`src/rtl/mod241_serial_reducer_if.sv`:
```
// Handshake bundle for mod241_serial_reducer.
// master: operand source / residue consumer side. slave: the reducer.
interface mod241_serial_reducer_if #(
    parameter int CHUNK_W = 6
);
    logic               in_valid;
    logic               in_ready;
    logic [CHUNK_W-1:0] in_chunk;
    logic               in_last;
    logic               out_valid;
    logic               out_ready;
    logic [7:0]         out_res;
    logic               out_err;
    logic               busy;

    modport master (
        output in_valid, in_chunk, in_last, out_ready,
        input  in_ready, out_valid, out_res, out_err, busy
    );

    modport slave (
        input  in_valid, in_chunk, in_last, out_ready,
        output in_ready, out_valid, out_res, out_err, busy
    );
endinterface

```
`src/rtl/mod241_serial_reducer.sv`:
```
// Serial modular reducer: consumes an operand MSB-first in CHUNK_W-bit beats
// and returns operand mod MODULUS using Horner's rule, one beat per cycle.
// Optional length check: define MOD241_LEN_CHECK_EN to limit operands to
// MAX_CHUNKS beats; longer operands are drained and flagged with out_err.
module mod241_serial_reducer #(
    parameter int MODULUS    = 241,
    parameter int CHUNK_W    = 6,
    parameter int MAX_CHUNKS = 84
) (
    input  logic                  clk,
    input  logic                  rst,
    mod241_serial_reducer_if.slave bus
);
    localparam int SUM_W = 8 + CHUNK_W;

    // Elaboration-time guard on the parameter ranges the datapath assumes.
    if (MODULUS < 2 || MODULUS > 255 || MAX_CHUNKS < 1 || CHUNK_W < 1) begin : g_param_check
        $error("mod241_serial_reducer: illegal parameter value");
    end

`ifdef MOD241_LEN_CHECK_EN
    typedef enum logic [1:0] {
        S_IDLE  = 2'd0,
        S_RUN   = 2'd1,
        S_DONE  = 2'd2,
        S_DRAIN = 2'd3
    } state_t;
`else
    typedef enum logic [1:0] {
        S_IDLE  = 2'd0,
        S_RUN   = 2'd1,
        S_DONE  = 2'd2
    } state_t;
`endif

    state_t           r_state;
    logic [7:0]       r_acc;
    logic             r_in_ready;
    logic             r_out_valid;
    logic             r_busy;

    logic [SUM_W-1:0] w_sum;
    logic [7:0]       w_next;
    logic             w_in_fire;
    logic             w_out_fire;

    // acc*2^CHUNK_W + chunk is a plain concatenation; full SUM_W width keeps
    // the largest intermediate exact before the modulo.
    assign w_sum      = {r_acc, bus.in_chunk};
    assign w_next     = 8'(w_sum % SUM_W'(MODULUS));
    assign w_in_fire  = bus.in_valid & r_in_ready;
    assign w_out_fire = r_out_valid & bus.out_ready;

`ifdef MOD241_LEN_CHECK_EN
    localparam int CNT_W = $clog2(MAX_CHUNKS + 1);

    logic [CNT_W-1:0] r_cnt;
    logic [CNT_W-1:0] w_cnt_inc;
    logic             w_hit_max;
    logic             r_err;

    // First beat of an operand always counts as one, regardless of stale cnt.
    assign w_cnt_inc = (r_state == S_IDLE) ? CNT_W'(1) : r_cnt + CNT_W'(1);
    assign w_hit_max = (w_cnt_inc == CNT_W'(MAX_CHUNKS));
    assign bus.out_err = r_err;
`else
    assign bus.out_err = 1'b0;
`endif

    assign bus.in_ready  = r_in_ready;
    assign bus.out_valid = r_out_valid;
    assign bus.out_res   = r_acc;
    assign bus.busy      = r_busy;

    // Sequencer: accumulate beats, present the residue, wait for the consumer.
    always_ff @(posedge clk) begin
        if (rst) begin
            r_state     <= S_IDLE;
            r_acc       <= '0;
            r_in_ready  <= 1'b1;
            r_out_valid <= 1'b0;
            r_busy      <= 1'b0;
`ifdef MOD241_LEN_CHECK_EN
            r_cnt       <= '0;
            r_err       <= 1'b0;
`endif
        end else begin
            case (r_state)
                S_IDLE, S_RUN: begin
                    if (w_in_fire) begin
                        r_acc  <= w_next;
                        r_busy <= 1'b1;
`ifdef MOD241_LEN_CHECK_EN
                        r_cnt  <= w_cnt_inc;
`endif
                        if (bus.in_last) begin
                            r_state     <= S_DONE;
                            r_in_ready  <= 1'b0;
                            r_out_valid <= 1'b1;
`ifdef MOD241_LEN_CHECK_EN
                        end else if (w_hit_max) begin
                            r_state <= S_DRAIN;
`endif
                        end else begin
                            r_state <= S_RUN;
                        end
                    end
                end
`ifdef MOD241_LEN_CHECK_EN
                S_DRAIN: begin
                    // acc and cnt stay frozen; beats are swallowed until the last one.
                    if (w_in_fire && bus.in_last) begin
                        r_state     <= S_DONE;
                        r_err       <= 1'b1;
                        r_in_ready  <= 1'b0;
                        r_out_valid <= 1'b1;
                    end
                end
`endif
                S_DONE: begin
                    if (w_out_fire) begin
                        r_state     <= S_IDLE;
                        r_acc       <= '0;
                        r_in_ready  <= 1'b1;
                        r_out_valid <= 1'b0;
                        r_busy      <= 1'b0;
`ifdef MOD241_LEN_CHECK_EN
                        r_cnt       <= '0;
                        r_err       <= 1'b0;
`endif
                    end
                end
                default: begin
                    r_state     <= S_IDLE;
                    r_in_ready  <= 1'b1;
                    r_out_valid <= 1'b0;
                    r_busy      <= 1'b0;
                end
            endcase
        end
    end
endmodule

```
`src/flat_wrapper.sv`:
```
// flat-port wrapper written by rule: the top's interface ports become plain ports
module mod241_serial_reducer_flat 
#(
    parameter int MODULUS    = 241,
    parameter int CHUNK_W    = 6,
    parameter int MAX_CHUNKS = 84
)
  (clk, rst, bus_in_valid, bus_in_chunk, bus_in_last, bus_out_ready, bus_in_ready, bus_out_valid, bus_out_res, bus_out_err, bus_busy);
  mod241_serial_reducer_if #(.CHUNK_W(CHUNK_W)) bus_i ();
  input  logic clk;
  input  logic rst;
  input wire logic [$bits(bus_i.in_valid)-1:0] bus_in_valid;
  input wire logic [$bits(bus_i.in_chunk)-1:0] bus_in_chunk;
  input wire logic [$bits(bus_i.in_last)-1:0] bus_in_last;
  input wire logic [$bits(bus_i.out_ready)-1:0] bus_out_ready;
  output wire logic [$bits(bus_i.in_ready)-1:0] bus_in_ready;
  output wire logic [$bits(bus_i.out_valid)-1:0] bus_out_valid;
  output wire logic [$bits(bus_i.out_res)-1:0] bus_out_res;
  output wire logic [$bits(bus_i.out_err)-1:0] bus_out_err;
  output wire logic [$bits(bus_i.busy)-1:0] bus_busy;
  assign bus_i.in_valid = bus_in_valid;
  assign bus_i.in_chunk = bus_in_chunk;
  assign bus_i.in_last = bus_in_last;
  assign bus_i.out_ready = bus_out_ready;
  assign bus_in_ready = bus_i.in_ready;
  assign bus_out_valid = bus_i.out_valid;
  assign bus_out_res = bus_i.out_res;
  assign bus_out_err = bus_i.out_err;
  assign bus_busy = bus_i.busy;
  mod241_serial_reducer #(.MODULUS(MODULUS), .CHUNK_W(CHUNK_W), .MAX_CHUNKS(MAX_CHUNKS)) u_core (.clk(clk), .rst(rst), .bus(bus_i));
endmodule
```
`config.mk`:
```
export PLATFORM = asap7
export DESIGN_NAME = mod241_serial_reducer_flat
export DESIGN_NICKNAME = d
export VERILOG_FILES = /design/src/rtl/mod241_serial_reducer_if.sv /design/src/rtl/mod241_serial_reducer.sv /design/src/flat_wrapper.sv
export SDC_FILE = /design/constraint.sdc
export NUM_CORES = 1
export LEC_CHECK = 0
export ABC_AREA = 1
export BUFFER_PORTS_ARGS = -buffer_cell BUFx4_ASAP7_75t_R
export CORE_MARGIN = 2.5
export CORE_UTILIZATION = 40
export CORNER = TC
export CTS_BUF_LIST = BUFx16f_ASAP7_75t_R
export DETAILED_ROUTE_END_ITERATION = 10
export SLEW_MARGIN = 20
export SYNTH_ARGS = -nofsm -noshare
export SYNTH_HDL_FRONTEND = slang
export SYNTH_SLANG_ARGS = --single-unit
```
`constraint.sdc`:
```
# times in ps, capacitances in fF
create_clock -name clk -period 1012 [get_ports clk]
set_clock_uncertainty 10 [all_clocks]
set_input_delay 151.8 -clock clk [delete_from_list [all_inputs] [get_ports clk]]
set_output_delay 151.8 -clock clk [all_outputs]
set_load 1 [all_outputs]
```
`asap7_excerpts/config.mk`:
```
# Some lines of asap7/config.mk
# The design's config.mk overrides what is set with ?=.
export DONT_USE_CELLS          = *x1p*_ASAP7* *xp*_ASAP7*
export DONT_USE_CELLS          += SDF* ICG*
export PLACE_DENSITY ?= 0.60
export MIN_ROUTING_LAYER       ?= M2
export MIN_CLK_ROUTING_LAYER   ?= M4
export MAX_ROUTING_LAYER       ?= M7
```
`asap7_excerpts/tech.lef`:
```
# Some lines of asap7/lef/asap7_tech_1x_201209.lef
LAYER M1
  TYPE ROUTING ;
  DIRECTION VERTICAL ;
  PITCH 0.036 ;
  WIDTH 0.018 ;
END M1
LAYER M2
  TYPE ROUTING ;
  DIRECTION HORIZONTAL ;
  WIDTH 0.018 ;
  PITCH 0.045 0.036 ;
END M2
LAYER M3
  TYPE ROUTING ;
  DIRECTION VERTICAL ;
  PITCH 0.036 ;
  WIDTH 0.018 ;
END M3
LAYER M4
  TYPE ROUTING ;
  DIRECTION HORIZONTAL ;
  PITCH 0.048 ;
  WIDTH 0.024 ;
END M4
LAYER M5
  TYPE ROUTING ;
  DIRECTION VERTICAL ;
  PITCH 0.048 ;
  WIDTH 0.024 ;
END M5
LAYER M6
  TYPE ROUTING ;
  DIRECTION HORIZONTAL ;
  PITCH 0.064 ;
  WIDTH 0.032 ;
END M6
LAYER M7
  TYPE ROUTING ;
  DIRECTION VERTICAL ;
  PITCH 0.064 ;
  WIDTH 0.032 ;
  TYPE ROUTING ;
  DIRECTION VERTICAL ;
END M7
# Some lines of asap7/lef/asap7sc7p5t_28_R_1x_220121a.lef
SITE asap7sc7p5t
  CLASS CORE ;
  SIZE 0.054 BY 0.270 ;
END asap7sc7p5t
```
`asap7_excerpts/setRC.tcl`:
```
# Some lines of asap7/setRC.tcl
# Resistance in kohm and capacitance in fF, per um of wire. Final timing uses extracted values instead.
set_layer_rc -layer M2 -resistance 4.62311E-02 -capacitance 1.84542E-01
set_layer_rc -layer M3 -resistance 3.63251E-02 -capacitance 1.53955E-01
set_layer_rc -layer M4 -resistance 2.03083E-02 -capacitance 1.89434E-01
set_layer_rc -layer M5 -resistance 1.93005E-02 -capacitance 1.71593E-01
set_layer_rc -layer M6 -resistance 1.18619E-02 -capacitance 1.76146E-01
set_layer_rc -layer M7 -resistance 1.25311E-02 -capacitance 1.47030E-01
set_wire_rc -signal -resistance 3.23151E-02 -capacitance 1.73323E-01
set_wire_rc -clock -resistance 5.13971E-02 -capacitance 1.44549E-01
```
`asap7_excerpts/cells.lib`:
```
/* Excerpt of the cell library that the flow read, with its values unchanged. It holds, for a
   selection of cell families, the type with the most total area after synthesis of run 1. Some
   cells of the worst setup path after synthesis of run 1 are included. Some of that path's arcs
   have their delay table, with only the index points near the path's slews and loads. Of an arc's
   conditions, only those that set its delay on the path are kept. Units and nominal conditions, the
   same in each file, are given once. Everything else is left out. */
/* asap7/lib/NLDM/asap7sc7p5t_AO_RVT_TT_nldm_211120.lib.gz */
library (asap7sc7p5t_AO_RVT_TT_nldm_211120) {
  delay_model : table_lookup;
  capacitive_load_unit (1,ff);
  leakage_power_unit : "1pW";
  time_unit : "1ps";
  voltage_unit : "1V";
  nom_temperature : 25;
  nom_voltage : 0.7;
  operating_conditions (PVT_0P7V_25C) {
    process : 1;
    temperature : 25;
    voltage : 0.7;
  }
  lu_table_template (delay_template_7x7_x1) {
    variable_1 : input_net_transition;
    variable_2 : total_output_net_capacitance;
  }
  cell (AOI21x1_ASAP7_75t_R) {
    area : 0.11664;
    leakage_power () {
      value : 126.959;
    }
    pin (Y) {
      direction : output;
      function : "(!A1 * !B) + (!A2 * !B)";
      max_capacitance : 23.04;
      timing () {
        related_pin : "B";
        timing_sense : negative_unate;
        timing_type : combinational;
        when : "(A1 * !A2)";
        cell_rise (delay_template_7x7_x1) {
          index_1 ("20, 40");
          index_2 ("2.88, 5.76, 11.52");
          values ( \
            "23.5692, 34.8207, 57.2122", \
            "30.0869, 41.5055, 63.7484" \
          );
        }
      }
    }
    pin (A1) {
      direction : input;
      capacitance : 1.11252;
    }
    pin (A2) {
      direction : input;
      capacitance : 0.963289;
    }
    pin (B) {
      direction : input;
      capacitance : 1.13437;
    }
  }
}
/* asap7/lib/NLDM/asap7sc7p5t_OA_RVT_TT_nldm_211120.lib.gz */
library (asap7sc7p5t_OA_RVT_TT_nldm_211120) {
  lu_table_template (delay_template_7x7_x1) {
    variable_1 : input_net_transition;
    variable_2 : total_output_net_capacitance;
  }
  cell (OAI21x1_ASAP7_75t_R) {
    area : 0.11664;
    pin (Y) {
      direction : output;
      function : "(!A1 * !A2) + (!B)";
      max_capacitance : 46.08;
      timing () {
        related_pin : "A1";
        timing_sense : negative_unate;
        timing_type : combinational;
        cell_rise (delay_template_7x7_x1) {
          index_1 ("20, 40");
          index_2 ("1.44, 2.88, 5.76, 11.52");
          values ( \
            "18.023, 23.7343, 34.8714, 57.1136", \
            "23.4895, 30.292, 41.7025, 63.7443" \
          );
        }
      }
    }
    pin (A1) {
      direction : input;
      capacitance : 1.1124;
    }
    pin (A2) {
      direction : input;
      capacitance : 0.952497;
    }
    pin (B) {
      direction : input;
      capacitance : 1.25069;
    }
  }
}
/* asap7/lib/NLDM/asap7sc7p5t_SEQ_RVT_TT_nldm_220123.lib */
library (asap7sc7p5t_SEQ_RVT_TT_nldm_220123) {
  lu_table_template (delay_template_7x7) {
    variable_1 : input_net_transition;
    variable_2 : total_output_net_capacitance;
  }
  cell (DFFHQNx1_ASAP7_75t_R) {
    area : 0.2916;
    leakage_power () {
      value : 229.737;
    }
    pin (QN) {
      direction : output;
      function : "IQN";
      max_capacitance : 46.08;
      timing () {
        related_pin : "CLK";
        timing_sense : non_unate;
        timing_type : rising_edge;
        cell_rise (delay_template_7x7) {
          index_1 ("5, 10");
          index_2 ("2.88, 5.76, 11.52");
          values ( \
            "59.6949, 73.0025, 96.6372", \
            "61.4278, 74.7336, 98.3684" \
          );
        }
      }
    }
    pin (CLK) {
      direction : input;
      capacitance : 0.474736;
    }
    pin (D) {
      direction : input;
      capacitance : 0.558822;
    }
    ff (IQN,IQNN) {
      clocked_on : "CLK";
      next_state : "!D";
    }
  }
}
/* asap7/lib/NLDM/asap7sc7p5t_SIMPLE_RVT_TT_nldm_211120.lib.gz */
library (asap7sc7p5t_SIMPLE_RVT_TT_nldm_211120) {
  lu_table_template (delay_template_7x7_x1) {
    variable_1 : input_net_transition;
    variable_2 : total_output_net_capacitance;
  }
  cell (NAND2x1_ASAP7_75t_R) {
    area : 0.08748;
    leakage_power () {
      value : 91.2355;
    }
    pin (Y) {
      direction : output;
      function : "(!A) + (!B)";
      max_capacitance : 46.08;
      timing () {
        related_pin : "B";
        timing_sense : negative_unate;
        timing_type : combinational;
        cell_rise (delay_template_7x7_x1) {
          index_1 ("5, 10, 20");
          index_2 ("1.44, 2.88, 5.76");
          values ( \
            "11.4826, 17.3441, 28.825", \
            "13.1686, 19.0423, 30.5922", \
            "16.7799, 22.6515, 34.1504" \
          );
        }
      }
    }
    pin (A) {
      direction : input;
      capacitance : 0.990183;
    }
    pin (B) {
      direction : input;
      capacitance : 0.990331;
    }
  }
  cell (NAND2x2_ASAP7_75t_R) {
    area : 0.1458;
    pin (Y) {
      direction : output;
      function : "(!A) + (!B)";
      max_capacitance : 92.16;
      timing () {
        related_pin : "A";
        timing_sense : negative_unate;
        timing_type : combinational;
        cell_fall (delay_template_7x7_x1) {
          index_1 ("20, 40, 80");
          index_2 ("1.44, 2.88, 5.76, 11.52");
          values ( \
            "10.524, 13.0343, 17.5274, 25.8367", \
            "13.0704, 16.1821, 21.4643, 30.6183", \
            "16.0607, 20.2998, 27.0578, 38.0637" \
          );
        }
      }
    }
    pin (A) {
      direction : input;
      capacitance : 1.92205;
    }
    pin (B) {
      direction : input;
      capacitance : 2.03952;
    }
  }
  cell (NOR2x1_ASAP7_75t_R) {
    area : 0.08748;
    leakage_power () {
      value : 82.0628;
    }
    pin (Y) {
      direction : output;
      function : "(!A * !B)";
      max_capacitance : 46.08;
    }
    pin (A) {
      direction : input;
      capacitance : 1.00136;
    }
    pin (B) {
      direction : input;
      capacitance : 1.01718;
    }
  }
  cell (NOR2x2_ASAP7_75t_R) {
    area : 0.1458;
    pin (Y) {
      direction : output;
      function : "(!A * !B)";
      max_capacitance : 92.16;
      timing () {
        related_pin : "A";
        timing_sense : negative_unate;
        timing_type : combinational;
        cell_rise (delay_template_7x7_x1) {
          index_1 ("20, 40, 80");
          index_2 ("1.44, 2.88, 5.76");
          values ( \
            "13.3093, 16.5588, 22.3175", \
            "16.4824, 20.3832, 27.1956", \
            "20.5685, 25.7308, 34.2541" \
          );
        }
      }
    }
    pin (A) {
      direction : input;
      capacitance : 1.93079;
    }
    pin (B) {
      direction : input;
      capacitance : 2.05083;
    }
  }
  cell (XNOR2x2_ASAP7_75t_R) {
    area : 0.16038;
    pin (Y) {
      direction : output;
      function : "(A * B) + (!A * !B)";
      max_capacitance : 92.16;
      timing () {
        related_pin : "B";
        timing_sense : negative_unate;
        timing_type : combinational;
        when : "!A";
        cell_fall (delay_template_7x7_x1) {
          index_1 ("40, 80");
          index_2 ("1.44, 2.88, 5.76");
          values ( \
            "42.1618, 45.8018, 51.7357", \
            "47.7911, 51.4048, 57.3205" \
          );
        }
      }
    }
    pin (A) {
      direction : input;
      capacitance : 0.972655;
    }
    pin (B) {
      direction : input;
      capacitance : 0.940348;
    }
  }
  cell (XOR2x2_ASAP7_75t_R) {
    area : 0.16038;
    leakage_power () {
      value : 239.295;
    }
    pin (Y) {
      direction : output;
      function : "(A * !B) + (!A * B)";
      max_capacitance : 92.16;
    }
    pin (A) {
      direction : input;
      capacitance : 0.920837;
    }
    pin (B) {
      direction : input;
      capacitance : 0.972031;
    }
  }
}
```
# [The excerpt's cells in the synthesized netlist of run 1]
[synth_cells_by_type] cell_type="NAND2x1" count=95 total_area_um2=8.311
[synth_cells_by_type] cell_type="AOI21x1" count=48 total_area_um2=5.599
[synth_cells_by_type] cell_type="XOR2x2" count=31 total_area_um2=4.972
[synth_cells_by_type] cell_type="NOR2x1" count=54 total_area_um2=4.724
[synth_cells_by_type] cell_type="DFFHQNx1" count=13 total_area_um2=3.791
[synth_cells_by_type] cell_type="OAI21x1" count=31 total_area_um2=3.616
[synth_cells_by_type] cell_type="NOR2x2" count=14 total_area_um2=2.041
[synth_cells_by_type] cell_type="NAND2x2" count=10 total_area_um2=1.458
[synth_cells_by_type] cell_type="XNOR2x2" count=1 total_area_um2=0.160
[synth_cells_by_type] cell_type="other types (22)" count=121 total_area_um2=10.250
[synth_cells_by_type] cell_type="total" count=418 total_area_um2=44.921

# [Worst setup path after synthesis of run 1, arc by arc]
# OpenSTA, ideal clock, no wires.
[synth_launch] path_type="register to register" launch_clock_arrival_ps=0.0
[synth_arcs] cell_type="DFFHQNx1" pins="CLK->QN" edge_in_out="rise->rise" input_slew_ps=0.0 fanout=5 load_fF=5.60 arc_delay_ps=70.5 t_out_ps=70.5
[synth_arcs] cell_type="NAND2x2" pins="A->Y" edge_in_out="rise->fall" input_slew_ps=59.5 fanout=4 load_fF=4.74 arc_delay_ps=22.1 t_out_ps=92.6
[synth_arcs] cell_type="NOR2x2" pins="A->Y" edge_in_out="fall->rise" input_slew_ps=27.7 fanout=1 load_fF=2.05 arc_delay_ps=16.0 t_out_ps=108.6
[synth_arcs] cell_type="NOR2x2" pins="B->Y" edge_in_out="rise->fall" input_slew_ps=16.7 fanout=6 load_fF=7.21 arc_delay_ps=21.2 t_out_ps=129.9
[synth_arcs] cell_type="AOI21x1" pins="A2->Y" edge_in_out="fall->rise" input_slew_ps=30.7 fanout=4 load_fF=4.92 arc_delay_ps=33.5 t_out_ps=163.4
[synth_arcs] cell_type="NAND3x2" pins="A->Y" edge_in_out="rise->fall" input_slew_ps=52.8 fanout=3 load_fF=2.73 arc_delay_ps=18.1 t_out_ps=181.4
[synth_arcs] cell_type="AOI21x1" pins="B->Y" edge_in_out="fall->rise" input_slew_ps=23.2 fanout=5 load_fF=6.77 arc_delay_ps=39.8 t_out_ps=221.3
[synth_arcs] cell_type="NOR2x2" pins="B->Y" edge_in_out="rise->fall" input_slew_ps=66.3 fanout=4 load_fF=6.18 arc_delay_ps=33.1 t_out_ps=254.4
[synth_arcs] cell_type="NAND2x2" pins="B->Y" edge_in_out="fall->rise" input_slew_ps=36.4 fanout=2 load_fF=2.44 arc_delay_ps=20.3 t_out_ps=274.7
[synth_arcs] cell_type="OAI21x1" pins="B->Y" edge_in_out="rise->fall" input_slew_ps=21.8 fanout=5 load_fF=6.58 arc_delay_ps=30.5 t_out_ps=305.2
[synth_arcs] cell_type="NAND3x2" pins="C->Y" edge_in_out="fall->rise" input_slew_ps=46.6 fanout=3 load_fF=2.64 arc_delay_ps=31.6 t_out_ps=336.8
[synth_arcs] cell_type="AOI21x1" pins="A2->Y" edge_in_out="rise->fall" input_slew_ps=32.1 fanout=6 load_fF=5.84 arc_delay_ps=29.1 t_out_ps=365.9
[synth_arcs] cell_type="[9 not listed]"
[synth_arcs] cell_type="NAND2x2" pins="B->Y" edge_in_out="rise->fall" input_slew_ps=94.3 fanout=4 load_fF=4.51 arc_delay_ps=27.7 t_out_ps=650.9
[synth_arcs] cell_type="NAND3x1" pins="B->Y" edge_in_out="fall->rise" input_slew_ps=34.5 fanout=1 load_fF=1.86 arc_delay_ps=27.4 t_out_ps=678.3
[synth_arcs] cell_type="NOR2x2" pins="A->Y" edge_in_out="rise->fall" input_slew_ps=30.2 fanout=3 load_fF=3.11 arc_delay_ps=19.7 t_out_ps=698.0
[synth_arcs] cell_type="OAI21x1" pins="A1->Y" edge_in_out="fall->rise" input_slew_ps=20.5 fanout=7 load_fF=6.70 arc_delay_ps=38.7 t_out_ps=736.7
[synth_arcs] cell_type="XNOR2x2" pins="B->Y" edge_in_out="rise->fall" input_slew_ps=64.6 fanout=2 load_fF=2.09 arc_delay_ps=47.3 t_out_ps=783.9
[synth_arcs] cell_type="NAND2x1" pins="B->Y" edge_in_out="fall->rise" input_slew_ps=14.7 fanout=2 load_fF=1.93 arc_delay_ps=16.9 t_out_ps=800.8
[synth_arcs] cell_type="NOR2x1" pins="A->Y" edge_in_out="rise->fall" input_slew_ps=24.4 fanout=3 load_fF=2.25 arc_delay_ps=20.6 t_out_ps=821.4
[synth_arcs] cell_type="OAI21x1" pins="A1->Y" edge_in_out="fall->rise" input_slew_ps=23.3 fanout=3 load_fF=2.99 arc_delay_ps=25.3 t_out_ps=846.6
[synth_arcs] cell_type="NAND2x1" pins="B->Y" edge_in_out="rise->fall" input_slew_ps=35.1 fanout=3 load_fF=3.17 arc_delay_ps=22.8 t_out_ps=869.4
[synth_arcs] cell_type="AOI21x1" pins="A2->Y" edge_in_out="fall->rise" input_slew_ps=28.2 fanout=1 load_fF=0.99 arc_delay_ps=16.8 t_out_ps=886.2
[synth_arcs] cell_type="NAND2x1" pins="B->Y" edge_in_out="rise->fall" input_slew_ps=22.0 fanout=1 load_fF=0.96 arc_delay_ps=11.5 t_out_ps=897.7
[synth_arcs] cell_type="AOI21x1" pins="A2->Y" edge_in_out="fall->rise" input_slew_ps=13.1 fanout=1 load_fF=0.56 arc_delay_ps=11.7 t_out_ps=909.4
[synth_path_end] arrival_time_ps=909.4 t_required_ps=980.5 setup_slack_ps=71.1

==> results of run 1 <==
## metal layers
metal | global-route usage (%) | up-vias
M7 | 0 | -
M6 | 0 | 0
M5 | 0.813 | 0
M4 | 0.959 | 13
M3 | 7.84 | 64
M2 | 9.19 | 1646
M1 | - | 1360
## state kept, by name, summed over array words and instances, names as in the netlist
| signal | cells |
|---|---|
| u_core.bus.in_ready | 1 |
| u_core.bus.out_valid | 1 |
| u_core.bus.out_res | 8 |
| u_core.r_state | 2 |
| u_core.bus.busy | 1 |
## layout by cell type (no fill, tap or decap), types with 7 or more instances in the layout
cell and n:
AO21x1 10, AOI21x1 48, BUFx4 21, DFFHQNx1 13, INVx1 60, INVx2 7
NAND2x1 95, NAND2x2 10, NAND3x1 9, NOR2x1 54, NOR2x2 14, OAI21x1 31
XOR2x2 31
## metrics by stage
step	power (mW)	cells	worst slack, ps
2_1_floorplan	0.316	418	71.1
5_1_grt	0.398	522	10.5
3_5_place_dp	0.350	516	10.4
6_report	0.379	522	53.2
3_3_place_gp	0.350	516	21.1
4_1_cts	0.378	520	27.0
## critical path, delay by kind of cell (launching register included)
kind / cells / cell delay (ps)
AO/OA/AOI/OAI: 11 / 312
XOR/XNOR: 2 / 82
buffers and inverters: 1 / 26
flip-flops: 1 / 67
AND/OR/NAND/NOR: 19 / 435
## how the worst max path moves through the flow
| stage | from | end | cells after the start |
|---|---|---|---|
| final | u_core.bus.out_res[5] | u_core.bus.out_res[2] | 33 |
| after global routing | u_core.bus.out_res[5] | u_core.bus.out_res[2] | 33 |
| after CTS | u_core.bus.out_res[5] | u_core.bus.out_res[2] | 32 |
| after detailed placement | bus_in_chunk[5] | u_core.bus.out_res[2] | 29 |
| after global placement | bus_in_chunk[5] | u_core.bus.out_res[2] | 29 |
| after floorplan | u_core.bus.out_res[1] | u_core.bus.out_res[2] | 32 |
## kinds of logic after synthesis
| logic type | Yosys count | synth area share, % |
|---|---|---|
| flops | 13 | 8.44 |
| other cells | 1 | 0.0974 |
| simple gates | 201 | 46.1 |
| buf+inv | 71 | 7.63 |
| compound gates | 98 | 25.5 |
| xor+xnor | 34 | 12.2 |
## timing repair
action,4_1_cts,5_1_grt
resized for setup,0,0
endpoints found under the setup margin,0,6
setup buffers,0,2
hold endpoints to repair,0,0
## power groups by stage
stage	Clock, mW	Sequential, mW	Combinational, mW
finish	0.0273	0.0280	0.323
global placement	0	0.0283	0.322
detailed placement	0	0.0282	0.322
floorplan	0	0.0280	0.288
global route	0.0282	0.0283	0.341
CTS	0.0275	0.0280	0.323
## final cells by class
type | count | area (µm²) | area share [%]
Multi-Input combinational cell | 333 | 37.7 | 74.3
Tie cell | 1 | 0.0437 | 0.0863
Sequential cell | 13 | 3.79 | 7.48
Clock buffer | 3 | 0.962 | 1.90
Clock inverter | 1 | 0.0437 | 0.0863
Timing Repair Buffer | 29 | 2.96 | 5.84
Tap cell | 76 | 2.22 | 4.37
Inverter | 66 | 2.99 | 5.90
==> reports/metrics.yaml, run 1 <==
run_status: "finished clean"
first_iter_violations: 27
cellPowerDensity_nw_per_um2: 7470
yosysTopAreaCellShare_pct: 18.5
yosysTopAreaCell: "NAND2x1"
wl_m4_um: 40
cts_tree: "done"
gp_congestion: 0.543
tightest_slew_ps: 72.2
cp_max_fo: 8
rsz0062_at_grt: "no"
grt_max_degree: 13
initial_core_util_pct: 41.6
top_layer: "M5"
synthCells: 418
max_stage_delay_ps: 67
tns_ps: 0
drv_cap: 0
regToRegEndpoint: "u_core.bus.out_res[2]"
finalHoldViolCount: 0
place_area_um2: 49.4
grt_pass1_vias: 2912
numCtsBuffers: 3
async_flop_share_pct: 0
cp.required_ps: 1022
dr.pass1.iters: 4
p_comb_share_pct: 85.4
cp_common_cell: "NOR2x2"
end_kind: "flip-flop"
grt_pass1_wl_mm: 1.34
synth_cell_types: 31
peakVddDrop_v: 0.00217
period_needed_ps: 959
dr_wl_m3_um: 389
crit_slowest_cell: "DFFHQNx1"
vias: 3083
portBuffers: 21
core_area_um2: 108
hold_buffers: 0
root_buffer: "BUFx16f"
die_w_um: 15.6
clk_latency_ps: 35
die_area_um2: 243
holdWs_ps: 59.5
hold_start: "u_core.bus.busy"
wl_um: 785
cts_sinks: 13
critPathLaunchType: "flip-flop"
p_sw_mw: 0.213
drive_above_1_share_pct: 24.2
htreeDepth: 1
syn_nets: 429
die-height_um: 15.6
yosys_warnings: 1
netlist_top_cells_count: "NAND2x1, INVx1, NOR2x1"
num-nets-final: 458
drc: 0
path_clk_slew_ps: 8
reg2reg_slack_ps: 53
yosys-top-cells-area: "NAND2x1, AOI21x1, XOR2x2"
area_growth_pct: 12.8
avgSynthCellArea_um2: 0.107
rows: 38
hp-class: "reg -> reg"
diodes: 0
ys_ff_latch: 13
final_core_util_pct: 46.9
cts_buffer_depth: 2
clkPwrFrac_pct: 7.2
hold-path-endpoint: "u_core.bus.busy"
max_freq_mhz: 1040
relSlewSlack_pct: 77.4
reg2regPathDepth: 33
p_seq_share_pct: 7.4
yosysSeqAreaShare_pct: 8.44
final_antenna_net_count: 0
slew_violations: 0
wl_per_cell_um: 1.50
netlist_area_um2: 44.9
grt_util_all_layers_pct: 3.91
crit_type: "reg -> reg"
p_sw_share_pct: 56.2
ios: 23
min_path_cells: 3
fin_crit_sh_pct: 94.7
fillers: 595
finalInstanceArea_um2: 50.7
synthFlopType: "DFFHQNx1"
crit_arrival_ps: 969
p_leak_nw: 40.3
grt_overflow_total: 0
routed_via_density: 5.91
yosysMostFrequentCell: "NAND2x1"
wl_m2_um: 336
reg2reg_from: "u_core.bus.out_res[5]"
finalSetupViolations: 0
hpwl_um: 704
intPower_mw: 0.166
Power figures use the tool's default switching activity.
==> run 2: changes to the inputs <==
--- a/config.mk
+++ b/config.mk
@@ -7,6 +7,7 @@
 export LEC_CHECK = 0
 export ABC_AREA = 1
 export BUFFER_PORTS_ARGS = -buffer_cell BUFx4_ASAP7_75t_R
+export CORE_ASPECT_RATIO = 1.5
 export CORE_MARGIN = 2.5
 export CORE_UTILIZATION = 40
 export CORNER = TC
==> run 2 against run 1 <==
Register-to-register slack got worse by 3 ps. Combinational power about the same. Sequential cell count unchanged. Die area grew 0.89%. Critical path depth rose by 2. Fmax decreased by 0.26%. Worst hold slack lost 0.42 ps. Critical endpoint unchanged.
==> reports/metrics.yaml, run 2 (synthesized netlist as in run 1, its figures left out) <==
grt_pass1_vias: 3109  # +6.8%
use_m2_pct: 7.80  # -1.4 points
drv_cap: 0  # unchanged
num-nets-final: 457  # -0.22%
die-height_um: 18.0  # +15%
wl_um: 837  # +6.6%
busiest_layer: "M3"
cp_max_fo: 6  # -2
first_iter_violations: 18  # -33%
core_area_um2: 109  # +0.85%
grt_pass1_wl_mm: 1.42  # +6.1%
dr.pass1.iters: 2  # -2
p_leak_nw: 39.9  # -1.0%
drive_above_1_share_pct: 24.3  # +0.054 points
area_growth_pct: 13.7
finalHoldViolCount: 0  # unchanged
critPathLaunchType: "flip-flop"
final_common_cell: "NAND2x1"
power_mw: 0.378  # -0.27%
tns_ps: 0  # unchanged
hp-class: "reg -> reg"
crit_arrival_ps: 972  # +3 ps
final_core_util_pct: 46.9  # about the same
crit_path_end: "u_core.bus.out_res[2]"
fin_crit_sh_pct: 95.0  # +0.25 points
vias: 3093  # +0.32%
most-common-layout-cells: "NAND2x1, INVx1, NOR2x1, AOI21x1"
p_seq_share_pct: 7.6  # +0.2 points
path_depth: 35  # +6.1%
reg2reg_slack_ps: 51  # -3 ps
run_status: "finished clean"
gp_congestion: 0.554  # +2.0%
end_kind: "flip-flop"
max_freq_mhz: 1040  # -0.26%
clkPwrFrac_pct: 7.2  # about the same
initial_core_util_pct: 41.2  # -0.35 points
hpwl_um: 778  # +11%
grt_util_all_layers_pct: 4.30  # +0.39 points
p_sw_share_pct: 56.5  # +0.31 points
cts_sinks: 13  # unchanged
max_stage_delay_ps: 76  # +9 ps
drc: 0  # unchanged
die_w_um: 13.7  # -12%
cts_tree: "done"
reg2reg_from: "u_core.bus.out_res[1]"
die_area_um2: 245  # +0.89%
slew_violations: 0  # unchanged
crit_start: "u_core.bus.out_res[1]"
crit_slowest_cell: "DFFHQNx2"
intPower_mw: 0.164  # -0.96%
cp_common_cell: "NAND2x1"
hold_start: "u_core.bus.busy"
reg2regPathDepth: 35  # +6.1%
grt_overflow_total: 0  # unchanged
hold_buffers: 0  # unchanged
numCtsBuffers: 3  # unchanged
rows: 47  # +24%
p_comb_share_pct: 85.2  # -0.2 points
finalSetupViolations: 0  # unchanged
peakVddDrop_v: 0.00228  # +4.8%
cellPowerDensity_nw_per_um2: 7390  # -1.1%
period_needed_ps: 961  # +2.50 ps
holdWs_ps: 59.1  # -0.418 ps
root_buffer: "BUFx16f"
cp.required_ps: 1023  # about the same
cts_buffer_depth: 2  # unchanged
relSlewSlack_pct: 73.0  # -4.4 points
portBuffers: 21  # unchanged
wl_per_cell_um: 1.55  # +3.3%
grt_max_degree: 13  # unchanged
grt_use_m4_pct: 0.674  # -0.28 points
regToRegEndpoint: "u_core.bus.out_res[2]"
path_clk_slew_ps: 8  # about the same
clk_latency_ps: 35  # about the same
routed_via_density: 5.74  # -2.8%
htreeDepth: 1  # unchanged
critPathBufInv: 4  # +3
rsz0062_at_grt: "no"
grt_use_m3_pct: 10.9  # +3.0 points
p_sw_mw: 0.213  # +0.28%
tightest_slew_ps: 86.4  # +14.2 ps
crit_type: "reg -> reg"
ios: 23  # unchanged
cp_top_family: "simple AND/OR/NAND/NOR gates"
final_antenna_net_count: 0  # unchanged
largest_register_ffs: 8  # unchanged
diodes: 0  # unchanged
## run 2: layout make-up
class / count / area [µm²]
multi-input cells: 334 / 37.8
tie cells: 1 / 0.0437
clock inverters: 1 / 0.0437
inverters: 66 / 2.99
fillers: 611 / 57.9
repair buffers: 27 / 2.67
clock buffers: 3 / 0.962
flip-flops and latches: 13 / 3.81
well taps: 94 / 2.74
## run 2: per-stage QoR
stage | instance area, µm² | cells | setup slack, ps
2_1_floorplan | 44.9 | 418 | 71.1
4_1_cts | 50.8 | 537 | 27.3
5_1_grt | 51.1 | 539 | 1.35
6_report | 51.1 | 539 | 50.7
3_3_place_gp | 49.8 | 533 | 28.8
3_5_place_dp | 49.8 | 533 | 23.5
## run 2: power by group through the flow
stage | logic, mW | registers, mW | clock network [mW]
detailed placement | 0.323 | 0.0290 | 0
global placement | 0.322 | 0.0290 | 0
floorplan | 0.288 | 0.0280 | 0
global route | 0.340 | 0.0290 | 0.0280
CTS | 0.323 | 0.0287 | 0.0274
finish | 0.322 | 0.0286 | 0.0272
## run 2: per-layer routing
metal  wire, µm  up-vias
M1            -     1359
M2          280     1677
M3          513       39
M4           24       18
M5           18        0
M6            0        0
M7            0        -
## run 2: how the worst min path moves through the flow
stage,depth (start not counted),to,slack (ps)
2_1_floorplan,2,u_core.bus.in_ready,60
3_3_place_gp,3,u_core.bus.busy,59
3_5_place_dp,3,u_core.bus.busy,59
4_1_cts,3,u_core.bus.busy,60
5_1_grt,3,u_core.bus.busy,64
6_report,3,u_core.bus.busy,59
## run 2: timing repair
item,CTS,global route
setup buffers,0,1
setup endpoints to repair,0,7
resized for setup,0,2
hold endpoints to repair,0,0
## run 2: worst reg2reg max path, delay by kind of cell, from the launching register on
kind | cells | stage delay (ps)
AND/OR/NAND/NOR | 19 | 411
AO/OA/AOI/OAI | 10 | 272
buffers and inverters | 4 | 92
XOR/XNOR | 2 | 86
flip-flops | 1 | 76
==> run 3: changes to the inputs <==
--- a/config.mk
+++ b/config.mk
@@ -13,6 +13,8 @@
 export CORNER = TC
 export CTS_BUF_LIST = BUFx16f_ASAP7_75t_R
 export DETAILED_ROUTE_END_ITERATION = 10
+export PLACE_DENSITY = 0.63
+export REMOVE_ABC_BUFFERS = 1
 export SLEW_MARGIN = 20
 export SYNTH_ARGS = -nofsm -noshare
 export SYNTH_HDL_FRONTEND = slang
==> constraint.sdc (replaced) <==
# times in ps, capacitances in fF
create_clock -name clk -period 1090 [get_ports clk]
set_clock_uncertainty 10 [all_clocks]
set_input_delay 163.5 -clock clk [delete_from_list [all_inputs] [get_ports clk]]
set_output_delay 163.5 -clock clk [all_outputs]
set_load 1 [all_outputs]
==> run 3 against run 2 <==
Cell count fell by 1.3%. Global-route usage shrank 0.087 points. Count of clock-buffer cells in the layout did not move. Combinational power is 8.7% lower. Clock power fell by 7%. Critical endpoint unchanged.
==> reports/metrics.yaml, run 3 (synthesized netlist as in run 1, its figures left out) <==
portBuffers: 21  # unchanged
p_comb_share_pct: 84.9  # -0.3 points
period_needed_ps: 1009  # +47.6 ps
p_sw_share_pct: 57.1  # +0.65 points
dr.pass1.iters: 3  # +1
grt_overflow_total: 0  # unchanged
end_kind: "flip-flop"
p_leak_nw: 38.8  # -2.9%
dp_cells: 528  # -0.94%
htreeDepth: 1  # unchanged
slew_violations: 0  # unchanged
ios: 23  # unchanged
hp-class: "reg -> reg"
relSlewSlack_pct: 67.4  # -5.6 points
grt_max_degree: 13  # unchanged
wl_per_cell_um: 1.55  # -0.38%
most-common-layout-cells: "NAND2x1, INVx1, NOR2x1, AOI21x1"
initial_core_util_pct: 41.2  # unchanged
final_common_cell: "NAND2x1"
cts_tree: "done"
routed_via_density: 5.78  # +0.76%
hpwl_um: 773  # -0.66%
die_area_um2: 245  # unchanged
p_seq_share_pct: 7.8  # +0.2 points
cts_sinks: 13  # unchanged
grt_pass1_vias: 3089  # -0.64%
max_freq_mhz: 991  # -4.7%
drv_cap: 0  # unchanged
place_area_um2: 49.4  # -0.88%
grt_pass1_wl_mm: 1.41  # -0.42%
num-nets-final: 450  # -1.5%
clk_latency_ps: 35  # about the same
fin_crit_sh_pct: 92.6  # -2.4 points
run_status: "finished clean"
power_mw: 0.346  # -8.3%
finalSetupViolations: 0  # unchanged
area_growth_pct: 12.1
hold_buffers: 0  # unchanged
first_iter_violations: 19  # +1
crit_slowest_cell: "DFFHQNx1"
cp.required_ps: 1100  # +77 ps
p_sw_mw: 0.198  # -7.2%
finalInstanceArea_um2: 50.4  # -1.4%
die_w_um: 13.7  # unchanged
post-cts-setup-buffers: 0  # unchanged
postCtsResizedCells: 0  # unchanged
wl_um: 823  # -1.7%
root_buffer: "BUFx16f"
max_stage_delay_ps: 77  # about the same
reg2reg_from: "u_core.bus.out_res[1]"
cellPowerDensity_nw_per_um2: 6880  # -7.0%
grt_util_all_layers_pct: 4.21  # -0.087 points
cp_max_fo: 9  # +3
diodes: 0  # unchanged
drive_above_1_share_pct: 22.8  # -1.4 points
core_area_um2: 109  # unchanged
layout.cells.non_filler: 532  # -1.3%
cts_buffer_depth: 2  # unchanged
intPower_mw: 0.148  # -9.6%
path_clk_slew_ps: 8  # about the same
numCtsBuffers: 3  # unchanged
fillers: 618  # +1.1%
die-height_um: 18.0  # unchanged
crit_start: "u_core.bus.out_res[1]"
crit_arrival_ps: 1019  # +47 ps
critPathLaunchType: "flip-flop"
peakVddDrop_v: 0.00153  # -33%
rows: 47  # unchanged
gp_congestion: 0.565  # +1.9%
largest_register_ffs: 8  # unchanged
rsz0062_at_grt: "no"
tightest_slew_ps: 104  # +17.9 ps
finalHoldViolCount: 0  # unchanged
drc: 0  # unchanged
tns_ps: 0  # unchanged
hold_start: "u_core.bus.in_ready"
clkPwrFrac_pct: 7.3  # about the same
holdWs_ps: 60.7  # +1.61 ps
final_antenna_net_count: 0  # unchanged
vias: 3076  # -0.55%
crit_type: "reg -> reg"
-- run 3: worst paths after layout --
kind | to | slack, ps | cells after the start
worst min-delay path | u_core.bus.in_ready | 61 | 2
worst min register to register | u_core.bus.in_ready | 61 | 2
worst max register to register | u_core.bus.out_res[2] | 81 | 32
worst max-delay path | u_core.bus.out_res[2] | 81 | 32
-- run 3: per-layer routing --
metal  part of all wire [%]  wire length [µm]  global-route usage, %  up-vias
M7                        0                 0                      0        -
M2                       34               278                   8.00     1657
M1                        -                 -                      -     1343
M3                       61               501                   10.5       62
M6                        0                 0                      0        0
M5                      2.1                17                  0.682        0
M4                      3.3                27                  0.575       14
-- run 3: power groups by stage --
stage,logic [mW],clock network [mW],registers (mW)
finish,0.294,0.0254,0.0271
global route,0.310,0.0263,0.0275
CTS,0.297,0.0255,0.0272
detailed placement,0.296,0,0.0275
global placement,0.294,0,0.0274
floorplan,0.265,0,0.0267
-- run 3: layout make-up --
| class | count | area (µm²) | area share [%] |
|---|---|---|---|
| multi-input combinational | 333 | 37.7 | 74.8 |
| sequential | 13 | 3.79 | 7.53 |
| inverter | 66 | 2.99 | 5.93 |
| tap | 94 | 2.74 | 5.44 |
| timing repair buffer | 21 | 2.14 | 4.25 |
| clock buffer | 3 | 0.962 | 1.91 |
| clock inverter | 1 | 0.0437 | 0.0868 |
| tie | 1 | 0.0437 | 0.0868 |
-- run 3: worst max-delay path: cells and delay by family (launching register included) --
family | cells | cell delay [ps]
XOR/XNOR | 2 | 99
flip-flops | 1 | 77
AND/OR/NAND/NOR | 19 | 435
AO/OA/AOI/OAI | 11 | 360
-- run 3: per-stage QoR --
step | util, % | setup slack [ps]
after floorplan | - | 150
after global placement | 45.3 | 71.4
after detailed placement | 45.3 | 54.9
after CTS | 46.2 | 77.6
after global routing | 46.2 | 28.4
final | 46.2 | 81.1
